===== src/rtl/rc4_pkg.sv =====
// Shared types and constants for the RC4 key-search sequencer.
// RC4_WDOG_EN adds the watchdog error state.
package rc4_pkg;

  localparam int MEM_AW    = 8;
  localparam int MEM_DW    = 8;
  localparam int KEY_W_DEF = 24;

  typedef enum logic [2:0] {
    ST_IDLE,
    ST_INIT,
    ST_KSA,
    ST_PRGA,
    ST_FOUND,
    ST_FAIL
`ifdef RC4_WDOG_EN
    , ST_WERR
`endif
  } state_e;

  typedef enum logic [1:0] {
    GNT_NONE,
    GNT_INIT,
    GNT_KSA,
    GNT_PRGA
  } gnt_e;

endpackage


===== src/rtl/rc4_mem_mux.sv =====
// Combinational 3:1 select of the single S-memory port.
// GNT_NONE parks the port: address/data zero, no write.
module rc4_mem_mux
  import rc4_pkg::*;
(
  input  gnt_e              gnt_i,
  input  logic [MEM_AW-1:0] init_addr_i,
  input  logic [MEM_DW-1:0] init_wdata_i,
  input  logic              init_wren_i,
  input  logic [MEM_AW-1:0] ksa_addr_i,
  input  logic [MEM_DW-1:0] ksa_wdata_i,
  input  logic              ksa_wren_i,
  input  logic [MEM_AW-1:0] prga_addr_i,
  input  logic [MEM_DW-1:0] prga_wdata_i,
  input  logic              prga_wren_i,
  output logic [MEM_AW-1:0] addr_o,
  output logic [MEM_DW-1:0] data_o,
  output logic              wren_o
);

  always_comb begin
    addr_o = '0;
    data_o = '0;
    wren_o = 1'b0;
    unique case (gnt_i)
      GNT_INIT: begin
        addr_o = init_addr_i;
        data_o = init_wdata_i;
        wren_o = init_wren_i;
      end
      GNT_KSA: begin
        addr_o = ksa_addr_i;
        data_o = ksa_wdata_i;
        wren_o = ksa_wren_i;
      end
      GNT_PRGA: begin
        addr_o = prga_addr_i;
        data_o = prga_wdata_i;
        wren_o = prga_wren_i;
      end
      default: ;
    endcase
  end

endmodule


===== src/rtl/rc4_mem_sched.sv =====
// RC4 key-search sequencer: INIT -> KSA -> PRGA per key, S-port arbiter.
// RC4_WDOG_EN enables the per-phase watchdog (WERR state).
module rc4_mem_sched
  import rc4_pkg::*;
#(
  parameter int              KEY_W       = KEY_W_DEF,
  parameter logic [KEY_W-1:0] KEY_MAX    = KEY_W'(24'h3FFFFF),
  parameter int              WDOG_CYCLES = 4096
) (
  input  logic              clk,
  input  logic              reset_n,
  input  logic              start,
  output logic [KEY_W-1:0]  key,
  output logic              init_start,
  input  logic              init_done,
  input  logic [MEM_AW-1:0] init_addr,
  input  logic [MEM_DW-1:0] init_wdata,
  input  logic              init_wren,
  output logic              ksa_start,
  input  logic              ksa_done,
  input  logic [MEM_AW-1:0] ksa_addr,
  input  logic [MEM_DW-1:0] ksa_wdata,
  input  logic              ksa_wren,
  output logic              prga_start,
  input  logic              prga_done,
  input  logic              prga_ok,
  input  logic [MEM_AW-1:0] prga_addr,
  input  logic [MEM_DW-1:0] prga_wdata,
  input  logic              prga_wren,
  output logic [MEM_AW-1:0] mem_address,
  output logic [MEM_DW-1:0] mem_data,
  output logic              wren,
  output logic              busy,
  output logic              found,
  output logic              fail,
  output logic              wdog_err
);

  state_e           state_q;
  logic [KEY_W-1:0] key_q;
  logic             init_start_q;
  logic             ksa_start_q;
  logic             prga_start_q;
  logic             wdog_hit;
  gnt_e             gnt;

`ifdef RC4_WDOG_EN
  localparam int WCW = $clog2(WDOG_CYCLES + 1);
  logic [WCW-1:0] wcnt_q;
  logic [WCW-1:0] wage;

  // Every phase entry carries its start pulse, so age restarts there.
  assign wage     = (init_start_q | ksa_start_q | prga_start_q) ? '0 : wcnt_q;
  assign wdog_hit = (wage == WCW'(WDOG_CYCLES - 1));

  always_ff @(posedge clk) begin
    if (!reset_n) wcnt_q <= '0;
    else          wcnt_q <= wage + 1'b1;
  end
`else
  assign wdog_hit = 1'b0;
`endif

  always_ff @(posedge clk) begin
    if (!reset_n) begin
      state_q      <= ST_IDLE;
      key_q        <= '0;
      init_start_q <= 1'b0;
      ksa_start_q  <= 1'b0;
      prga_start_q <= 1'b0;
    end else begin
      init_start_q <= 1'b0;
      ksa_start_q  <= 1'b0;
      prga_start_q <= 1'b0;
      unique case (state_q)
        ST_IDLE, ST_FOUND, ST_FAIL: if (start) begin
          key_q        <= '0;
          state_q      <= ST_INIT;
          init_start_q <= 1'b1;
        end
`ifdef RC4_WDOG_EN
        ST_WERR: if (start) begin
          key_q        <= '0;
          state_q      <= ST_INIT;
          init_start_q <= 1'b1;
        end
`endif
        ST_INIT: begin
          if (init_done) begin
            state_q     <= ST_KSA;
            ksa_start_q <= 1'b1;
          end
`ifdef RC4_WDOG_EN
          else if (wdog_hit) state_q <= ST_WERR;
`endif
        end
        ST_KSA: begin
          if (ksa_done) begin
            state_q      <= ST_PRGA;
            prga_start_q <= 1'b1;
          end
`ifdef RC4_WDOG_EN
          else if (wdog_hit) state_q <= ST_WERR;
`endif
        end
        ST_PRGA: begin
          if (prga_done) begin
            if (prga_ok) begin
              state_q <= ST_FOUND;
            end else if (key_q == KEY_MAX) begin
              state_q <= ST_FAIL;
            end else begin
              key_q        <= key_q + 1'b1;
              state_q      <= ST_INIT;
              init_start_q <= 1'b1;
            end
          end
`ifdef RC4_WDOG_EN
          else if (wdog_hit) state_q <= ST_WERR;
`endif
        end
        default: state_q <= ST_IDLE;
      endcase
    end
  end

  always_comb begin
    gnt = GNT_NONE;
    unique case (state_q)
      ST_INIT: gnt = GNT_INIT;
      ST_KSA:  gnt = GNT_KSA;
      ST_PRGA: gnt = GNT_PRGA;
      default: gnt = GNT_NONE;
    endcase
  end

  rc4_mem_mux u_mux (
    .gnt_i        (gnt),
    .init_addr_i  (init_addr),
    .init_wdata_i (init_wdata),
    .init_wren_i  (init_wren),
    .ksa_addr_i   (ksa_addr),
    .ksa_wdata_i  (ksa_wdata),
    .ksa_wren_i   (ksa_wren),
    .prga_addr_i  (prga_addr),
    .prga_wdata_i (prga_wdata),
    .prga_wren_i  (prga_wren),
    .addr_o       (mem_address),
    .data_o       (mem_data),
    .wren_o       (wren)
  );

  assign key        = key_q;
  assign init_start = init_start_q;
  assign ksa_start  = ksa_start_q;
  assign prga_start = prga_start_q;
  assign busy       = (gnt != GNT_NONE);
  assign found      = (state_q == ST_FOUND);
  assign fail       = (state_q == ST_FAIL);
`ifdef RC4_WDOG_EN
  assign wdog_err   = (state_q == ST_WERR) | (wdog_hit & 1'b0);
`else
  assign wdog_err   = wdog_hit | (WDOG_CYCLES < 0);
`endif

endmodule

===== config.mk =====
export PLATFORM = ihp-sg13g2
export DESIGN_NAME = rc4_mem_sched
export DESIGN_NICKNAME = d
export VERILOG_FILES = /design/src/rtl/rc4_pkg.sv /design/src/rtl/rc4_mem_mux.sv /design/src/rtl/rc4_mem_sched.sv
export SDC_FILE = /design/constraint.sdc
export NUM_CORES = 1
export LEC_CHECK = 0
export BUFFER_PORTS_ARGS = -buffer_cell sg13g2_buf_2
export CORE_MARGIN = 20
export CORE_UTILIZATION = 40
export CTS_CLUSTER_SIZE = 8
export DETAILED_ROUTE_END_ITERATION = 12
export GPL_ROUTABILITY_DRIVEN = 0
export GPL_TIMING_DRIVEN = 0
export PLACE_DENSITY_LB_ADDON = 0.12
export SYNTH_ARGS = -nofsm -noshare
export SYNTH_HDL_FRONTEND = slang
export SYNTH_HIERARCHICAL = 1
export SYNTH_SLANG_ARGS = --single-unit

===== constraint.sdc =====
create_clock -name clk -period 4.2 [get_ports clk]
set_input_delay 0.42 -clock clk [delete_from_list [all_inputs] [get_ports clk]]
set_output_delay 0.42 -clock clk [all_outputs]
set_load 0.1 [all_outputs]

==> summary.txt, run 1 <==
Metal4 Use GR -> 0%
Root Buffer -> buf_4
CTS tree -> done
Final Critical Period -> 2.253 ns
Via/cell ratio -> 5.238
Max-fanout violation count -> 0
Core area -> 9390 µm²
Sequential element share of the synthesized area -> 36.87%
Busiest grt layer -> Metal2
First-pass DRT Iterations -> 4
Leakage -> 0.2819 µW
Drt total wl -> 9523 µm
Unrepaired setup endpoints after global routing -> no
CP Max Fanout -> 8
Netlist Area Pre-Place -> 3986 µm²
Drt drc -> 0
Slew Limit Fails -> 0
Post-route cell area -> 5362 µm²
CTS buffer count -> 9
Placed inst area -> 5220 µm²
Synth cell types -> 34
Total Neg Setup Slack -> 0 ns
Top-area cell type share of the netlist area -> 36.87%
Commonest non-fill, non-tap cell in the layout -> buf_2
Final net count -> 466
Yosys warnings -> 4
Initial DRC Count -> 77
Vias in the first global route -> 2231
Worst vdd ir -> 2286 µV
Tightest Pin Transition -> 0.4478 ns
Post-CTS setup buffer count -> 0
Synth top area cells -> dfrbpq_1 37%, mux2_1 16%, o21ai_1 5.9%, and2_1 5.2%, nor2_1 4.6%
Post-Syn Instances -> 253
Syn Area/Cell -> 15.76 µm²
Setup Viol. Count Final -> 0
Gr usage total -> 6.772%
Antenna Cells -> 0
DRT antenna net count -> 0
Max-Cap Viols -> 0
Max clock buf depth -> 2
Metal2 GRT Util -> 16.07%
Prevailing post-synth register cell -> dfrbpq_1
Clk slew on worst S/H paths -> 0.04 ns
# hold bufs at CTS -> 0
Num ports -> 106
CP Launch Type -> register
First-pass GRT wire length -> 14410 µm
Initial Util -> 42.45%
Chip Width -> 139.8 µm
# Taps -> 0
Share of layout cells above drive strength 1 -> 30.39%
Status -> completed
Die ar. -> 19550 µm²
Most frequent cells in the layout -> 105 x buf_2, 35 x mux2_1, 30 x dfrbpq_1, 30 x tiehi, 26 x o21ai_1
CTS Sinks -> 30
# resized after CTS -> 0
Routed wire per std cell -> 23.34 µm
Hold Slack -> 0.2988 ns
Site Rows -> 25
Final Skew -> 0.004128 ns
Endpoints failing hold -> 0
Post-DP HPWL -> 7905 µm
Area delta synth->final -> 34.50%
Placed Cells -> 397
Largest net degree at the start of global routing -> 9
Routed vias -> 2137
Layout fillers -> 532
Initial antenna violation count -> 0
CP arrival -> 2.35 ns
Critical Path Sink Type -> register
GR Util Metal3 -> 11.54%
Yosys top cell by area -> dfrbpq_1
Die height -> 139.8 µm
CP required -> 4.29 ns
Pwr Density -> 149.9 nW/µm²
Yosys reg bits -> 30
H-tree depth -> 3
Setup CP Type -> register to register
IO Port Bufs -> 104
Period utilisation layout -> 53.64%
Clock latency on the worst-skew pair -> 0.22 ns
Remaining Overflow, GRT -> 0
Fmax -> 0.4439 GHz
Non-Filler Instances -> 408
Slew headroom -> 82.14%
Hold Path Class -> register to register
[worst max-delay path, cell delays in order, from the launching register on]
cell and delay [ns]:
dfrbpq_1 0.19, buf_1 0.16, nand4_1 0.31, nor4_2 0.22, buf_1 0.19, nand4_1 0.14
buf_4 0.10, buf_1 0.14, a21oi_2 0.24, buf_8 0.14, buf_1 0.16, o21ai_1 0.10
o21ai_1 0.04
[cell usage after synthesis (5+ instances only)]
master / instances
inv_1: 8
o21ai_1: 26
mux2_1: 35
and2_1: 23
dfrbpq_1: 30
and4_1: 5
buf_1: 5
xor2_1: 6
nand3_1: 14
nand2b_1: 5
nor2_1: 25
nand2_1: 11
nand4_1: 8
a21oi_1: 15
[report_power, final]
group	switching (µW)	internal [µW]
clock network	66.9	79.5
registers	2.45	392
logic	163	99.8
total	232	571
[final timing paths]
kind,cells after the start,from,slack (ns),to
setup / recovery,12,key[0],1.95,key[22]
hold / removal,2,key[0],0.30,key[1]
setup reg to reg,12,key[0],1.95,key[22]
hold reg to reg,2,key[0],0.30,key[1]
[registers in the layout, summed over array words and instances, names as in the netlist]
signal      count
key            24
state_q         3
init_start      1
ksa_start       1
prga_start      1
[final cells by class]
| cell class | instances | area, µm² | area share (%) |
|---|---|---|---|
| clock inverters | 2 | 10.89 | 0.2030 |
| flip-flops and latches | 30 | 1470 | 27.41 |
| multi-input cells | 200 | 2210 | 41.22 |
| tie cells | 31 | 225.0 | 4.196 |
| plain buffers | 13 | 248.6 | 4.636 |
| repair buffers | 115 | 1023 | 19.09 |
| inverters | 8 | 43.55 | 0.8122 |
| clock buffers | 9 | 130.6 | 2.437 |
[cell families (layout without fill, tap and decap cells)]
kind of cell | count (synthesis) | after routing | synth area share (%)
and+or+nand+nor | 111 | 111 | 25.81
AOI/OAI and AO/OA | 47 | 47 | 11.15
muxes | 35 | 35 | 15.93
DFF | 30 | 30 | 36.87
buffers and inverters | 21 | 147 | 7.328
xor gates and xnor gates | 7 | 7 | 2.549
other | 2 | 31 | 0.3641
[layer usage]
metal	wire length [µm]	vias to the layer above	share of wire, %
Metal5	0	-	0
Metal4	105	0	1.1
Metal3	4526	20	48
Metal2	4891	919	51
Metal1	-	1198	-
[through the flow]
step,util [%],power (µW),worst slack [ns]
after global placement,54.74,657.5,2.314
after detailed placement,55.59,662.0,1.951
after floorplan,-,604.5,2.186
after global routing,57.10,832.6,1.686
final,57.10,803.5,1.947
after CTS,57.10,810.5,1.933
No activity file was read; power rests on OpenSTA's default activity.
==> run 2, diff against run 1 <==
--- a/config.mk
+++ b/config.mk
@@ -5,6 +5,7 @@
 export SDC_FILE = /design/constraint.sdc
 export NUM_CORES = 1
 export LEC_CHECK = 0
+export ABC_AREA = 1
 export BUFFER_PORTS_ARGS = -buffer_cell sg13g2_buf_2
 export CORE_MARGIN = 20
 export CORE_UTILIZATION = 40
==> constraint.sdc (replaced) <==
create_clock -name clk -period 1.84 [get_ports clk]
set_input_delay 0.184 -clock clk [delete_from_list [all_inputs] [get_ports clk]]
set_output_delay 0.184 -clock clk [all_outputs]
set_load 0.1 [all_outputs]
==> summary.txt, run 2 <==
Status -> finished with violations
Failing checks -> setup timing
Hold_sp -> init_done
Critical Path Sink Type -> register
Area delta synth->final -> 54.89%
First-pass DRT Iterations -> 4
Site Rows -> 26
Synth cell types -> 26
Routed vias -> 2836
Top layer in use -> Metal4
Top-count cell post-synth -> nand3_1
Max reg flops -> 24
Initial Util -> 41.58%
Num ports -> 106
Non-Filler Instances -> 533
Placed inst area -> 5470 µm²
Vias in the first global route -> 2816
Top-area cell type share of the netlist area -> 35.51%
Clock latency on the worst-skew pair -> 0.22 ns
Clk slew on worst S/H paths -> 0.04 ns
Routed wire per std cell -> 23.15 µm
Slew Limit Fails -> 0
CP Max Fanout -> 8
Post-DP HPWL -> 8927 µm
Chip Width -> 141.7 µm
Setup CP Type -> register to register
Pwr Density -> 598.6 nW/µm²
Max clock buf depth -> 2
Die height -> 141.7 µm
Worst vdd ir -> 10890 µV
CTS tree -> done
CTS buffer count -> 9
Layout fillers -> 511
Max-fanout violation count -> 0
Placed Cells -> 470
Largest net degree at the start of global routing -> 9
Final Critical Period -> 1.999 ns
Tightest Pin Transition -> 0.2690 ns
Crit. Startpoint -> key[1]
Hold Path Class -> input port to register
Setup Viol. Count Final -> 25
Prevailing post-synth register cell -> dfrbpq_1
Die ar. -> 20080 µm²
Syn Area/Cell -> 12.85 µm²
Antenna Cells -> 0
Netlist Area Pre-Place -> 4139 µm²
DRT antenna net count -> 0
Period utilisation layout -> 108.7%
Yosys warnings -> 4
Crit-path slowest cell -> dfrbpq_2
R2R Path Start -> key[1]
Yosys top cell by area -> dfrbpq_1
Final Skew -> 0.007006 ns
CP Launch Type -> register
Post-placement worst setup slack -> -0.6516 ns
Synth top area cells -> dfrbpq_1 36%, nand3_1 16%, nand2_1 8.9%, a21oi_1 6.1%, nor2_1 5.4%
CP Cell Sequence -> nand2_2, nor3_2, buf_1, nand4_1, buf_2, nor3_2, nand4_1, buf_1, nor3_2, nand4_1, nand2_2, nand2_2, buf_8, buf_16, buf_16, buf_16, nand2_2, a21oi_2
Via/cell ratio -> 5.321
CTS Sinks -> 30
H-tree depth -> 3
Share of layout cells above drive strength 1 -> 38.65%
Core area -> 9954 µm²
Sequential element share of the synthesized area -> 35.51%
Drt total wl -> 12340 µm
Initial DRC Count -> 183
Commonest non-fill, non-tap cell in the layout -> buf_2
Register area -> 1482 µm²
IO Port Bufs -> 104
Post-route cell area -> 6410 µm²
Remaining Overflow, GRT -> 0
Routed wl Metal4 -> 547 µm
# Taps -> 0
Yosys reg bits -> 30
# hold bufs at CTS -> 0
CP arrival -> 2.10 ns
Endpoints failing hold -> 0
Slew headroom -> 89.27%
Unrepaired setup endpoints after global routing -> yes
Area of the multi-input gates -> 2226 µm²
Metal2 wire length -> 6558 µm
Max-Cap Viols -> 0
Fmax -> 0.5002 GHz
Leakage -> 0.2704 µW
Drt drc -> 0
Most frequent cells after synthesis -> 75 x nand3_1, 51 x nand2_1, 38 x inv_1, 31 x nor2_1, 30 x dfrbpq_1
CP most frequent cell -> nand2_2
Final net count -> 586
Root Buffer -> buf_4
Metal3 WL -> 5231 µm
Initial antenna violation count -> 0
First-pass GRT wire length -> 18720 µm
CP required -> 1.94 ns
Gr usage total -> 8.493%
Final Util -> 64.40%
Post-Syn Instances -> 322
Slowest cell delay on critical path -> 0.20 ns
Worst Setup Slack, final -> -0.1593 ns
Most frequent cells in the layout -> 108 x buf_2, 75 x nand3_1, 61 x buf_1, 36 x inv_1, 31 x nand2_1
-- run 2: per-stage QoR --
| step | TNS [ns] | total power (µW) | hold slack, ns |
|---|---|---|---|
| 4_1_cts | -2.486 | 3805 | 0.1149 |
| 5_1_grt | -6.673 | 4009 | 0.1149 |
| 3_3_place_gp | -5.446 | 3126 | 0.2895 |
| 3_5_place_dp | -11.38 | 3183 | 0.2909 |
| 2_1_floorplan | -1.172 | 2719 | 0.2834 |
| 6_report | -2.808 | 3837 | 0.1298 |
-- run 2: what timing repair did --
item                       4_1_cts  5_1_grt
pin swaps                       23       19
resized for setup               43       34
setup buffers                   62        6
setup endpoints to repair       25       36
-- run 2: path summary, 6_finish.rpt --
kind | to | slack [ns] | cells past startpoint
setup / recovery | key[6] | -0.16 | 18
setup reg to reg | key[6] | -0.16 | 18
hold reg to reg | key[7] | 0.30 | 2
hold / removal | ksa_start | 0.13 | 3
-- run 2: cell type report --
cell class	count	share of cell area [%]
plain buffers	17	6.595
inverters	40	4.161
clock inverters	2	0.1698
multi-input cells	232	34.73
flip-flops and latches	30	23.12
clock buffers	14	2.604
repair buffers	167	25.11
tie cells	31	3.510
-- run 2: cell families after synthesis --
family / after synthesis / share of synthesized area (%)
other: 2 / 0.3507
AND/OR/NAND/NOR: 188 / 38.54
flip-flops: 30 / 35.51
buffers and inverters: 58 / 15.65
XOR/XNOR: 1 / 0.3507
AO/OA/AOI/OAI: 43 / 9.598
-- run 2: critical path: cells and delay by family (launching register included) --
family / cells / cell delay (ns)
compound gates: 1 / 0.06
buf+inv: 7 / 0.66
flops: 1 / 0.20
simple gates: 10 / 0.97
-- run 2: routing by layer --
layer   vias up  global-route usage [%]
Metal2     1260                   22.62
Metal1     1483                       -
Metal4        0                  0.1178
Metal5        -                       0
Metal3       93                   12.52
-- run 2: power breakdown --
group	internal [µW]	total (µW)	switching, µW
Sequential	960	990	30.4
Clock	212	386	173
Combinational	864	2460	1600
==> run 3, diff against run 2 <==
--- a/config.mk
+++ b/config.mk
@@ -14,6 +14,8 @@
 export GPL_ROUTABILITY_DRIVEN = 0
 export GPL_TIMING_DRIVEN = 0
 export PLACE_DENSITY_LB_ADDON = 0.12
+export RECOVER_POWER = 50
+export SETUP_SLACK_MARGIN = 0.3
 export SYNTH_ARGS = -nofsm -noshare
 export SYNTH_HDL_FRONTEND = slang
 export SYNTH_HIERARCHICAL = 1
==> summary.txt, run 3 (synthesis gave the netlist of run 2 again) <==
Worst vdd ir -> 10720 µV
Setup CP Type -> register to register
Worst reg-to-reg path cell count -> 30
Gr usage total -> 8.869%
Slowest cell delay on critical path -> 0.19 ns
NetSw -> 1930 µW
Clock latency on the worst-skew pair -> 0.23 ns
Unrepaired setup endpoints after global routing -> yes
Worst Setup Slack, final -> -0.6487 ns
Int Pwr -> 2485 µW
Core area -> 9954 µm²
Commonest non-fill, non-tap cell in the layout -> buf_2
Vias in the first global route -> 2930
Largest net degree at the start of global routing -> 9
Clk slew on worst S/H paths -> 0.04 ns
Clk network pwr share -> 8.9%
Final Critical Period -> 2.489 ns
Crit-path slowest cell -> dfrbpq_2
CTS tree -> done
Sw Ratio -> 43.72%
CP required -> 1.94 ns
Comb pwr share -> 68.6%
CTS buffer count -> 9
# Taps -> 0
Setup Viol. Count Final -> 25
Initial Util -> 41.58%
Area of the multi-input gates -> 2214 µm²
R2R Path End -> key[6]
Site Rows -> 26
DRT antenna net count -> 0
Die ar. -> 20080 µm²
Crit. Startpoint -> key[0]
Pwr Density -> 624.9 nW/µm²
Max clock buf depth -> 2
Max-Cap Viols -> 0
Drt drc -> 0
Setup slack, reg-to-reg -> -0.65 ns
Routed vias -> 3071
Post-DP HPWL -> 9046 µm
Final Skew -> 0.006924 ns
Tightest Pin Transition -> 0.4251 ns
Max-fanout violation count -> 0
H-tree depth -> 3
Final net count -> 613
Remaining Overflow, GRT -> 0
CP Max Fanout -> 3
Num ports -> 106
Antenna Cells -> 0
Initial DRC Count -> 243
R2R Path Start -> key[0]
Drt total wl -> 13890 µm
Routed wire per std cell -> 24.81 µm
Register area -> 1488 µm²
IO Port Bufs -> 104
Chip Width -> 141.7 µm
Leakage -> 0.2460 µW
First-pass DRT Iterations -> 4
Endpoints failing hold -> 0
Critical Path Sink Type -> register
Slew Limit Fails -> 0
CP Launch Type -> register
Fmax -> 0.4018 GHz
Post-route cell area -> 7065 µm²
CP most frequent cell -> buf_2
Die height -> 141.7 µm
Total power -> 4415 µW
First-pass GRT wire length -> 19470 µm
Share of layout cells above drive strength 1 -> 40.18%
CP Capture Point -> key[6]
Max reg flops -> 24
Slew headroom -> 83.05%
Initial antenna violation count -> 0
Seq pwr share -> 22.5%
Via/cell ratio -> 5.484
Failing checks -> setup timing
CP arrival -> 2.58 ns
Area delta synth->final -> 70.71%
Placed inst area -> 5470 µm²
Hold Path Class -> input port to register
Status -> finished with violations
CTS Sinks -> 30
Period utilisation layout -> 135.3%
Layout fillers -> 483
Most frequent cells in the layout -> 99 x buf_2, 75 x nand3_1, 71 x buf_1, 34 x inv_1, 31 x nand2_1
Root Buffer -> buf_4
## run 3: cell count changes in the layout (fill, tap and decap cells not counted), moves of 2 or more
cell / change
buf_1: +10
buf_4: +10
buf_8: +10
buf_2: -9
buf_16: +6
dfrbpq_1: -3
dfrbpq_2: +3
inv_1: -2
nor2_1: +2
nor2_2: -2
## run 3: critical path: cells and delay by family (launching register included)
kind | cells | cell delay [ns]
AND/OR/NAND/NOR | 7 | 0.65
buffers and inverters | 22 | 1.43
AO/OA/AOI/OAI | 1 | 0.08
flip-flops | 1 | 0.19
## run 3: per-layer routing
layer	track usage [%]	wire [µm]	vias to the layer above
Metal2	23.14	7232	1379
Metal1	-	-	1535
Metal3	13.12	5678	153
Metal4	0.5419	948	4
Metal5	0	34	-
## run 3: layout make-up
cell class,instances,area share [%]
Clock buffer,14,2.363
Multi-Input combinational cell,232,31.33
Clock inverter,2,0.1541
Tie cell,31,3.184
Buffer,18,6.934
Inverter,40,4.032
Timing Repair Buffer,193,30.95
Sequential cell,30,21.06
## run 3: power by group through the flow
stage                     Combinational (µW)  Sequential (µW)  Clock [µW]
after detailed placement                2190             1000           0
after floorplan                         1620             1100           0
after CTS                               2660              989         398
after global routing                    3140              999         432
after global placement                  2130              999           0
final                                   3030              995         392
## run 3: what timing repair did
action,in CTS,in global routing
endpoints found under the setup margin,44,44
setup buffers,62,12
resized for setup,76,71
pin swaps,17,35
hold buffers,0,0
## run 3: worst min path at each step
stage,start,slack [ns],endpoint,cells past startpoint
after floorplan,ksa_done,0.28,prga_start,2
after global placement,key[5],0.29,key[5],2
after detailed placement,key[21],0.29,key[21],2
after CTS,init_done,0.12,ksa_start,3
after global routing,ksa_done,0.11,prga_start,3
final,init_done,0.12,ksa_start,3
## run 3: stage by stage
stage | instances | hold WS, ns | worst slack, ns | utilization, % | TNS (ns)
2_1_floorplan | 351 | 0.2834 | -0.07593 | - | -1.172
3_3_place_gp | 455 | 0.2901 | -0.2570 | 53.86 | -5.612
3_5_place_dp | 470 | 0.2912 | -0.6758 | 54.96 | -12.16
4_1_cts | 548 | 0.1193 | -0.3220 | 66.26 | -4.577
5_1_grt | 560 | 0.1116 | -0.8114 | 70.98 | -12.30
6_report | 560 | 0.1247 | -0.6487 | 70.98 | -8.139
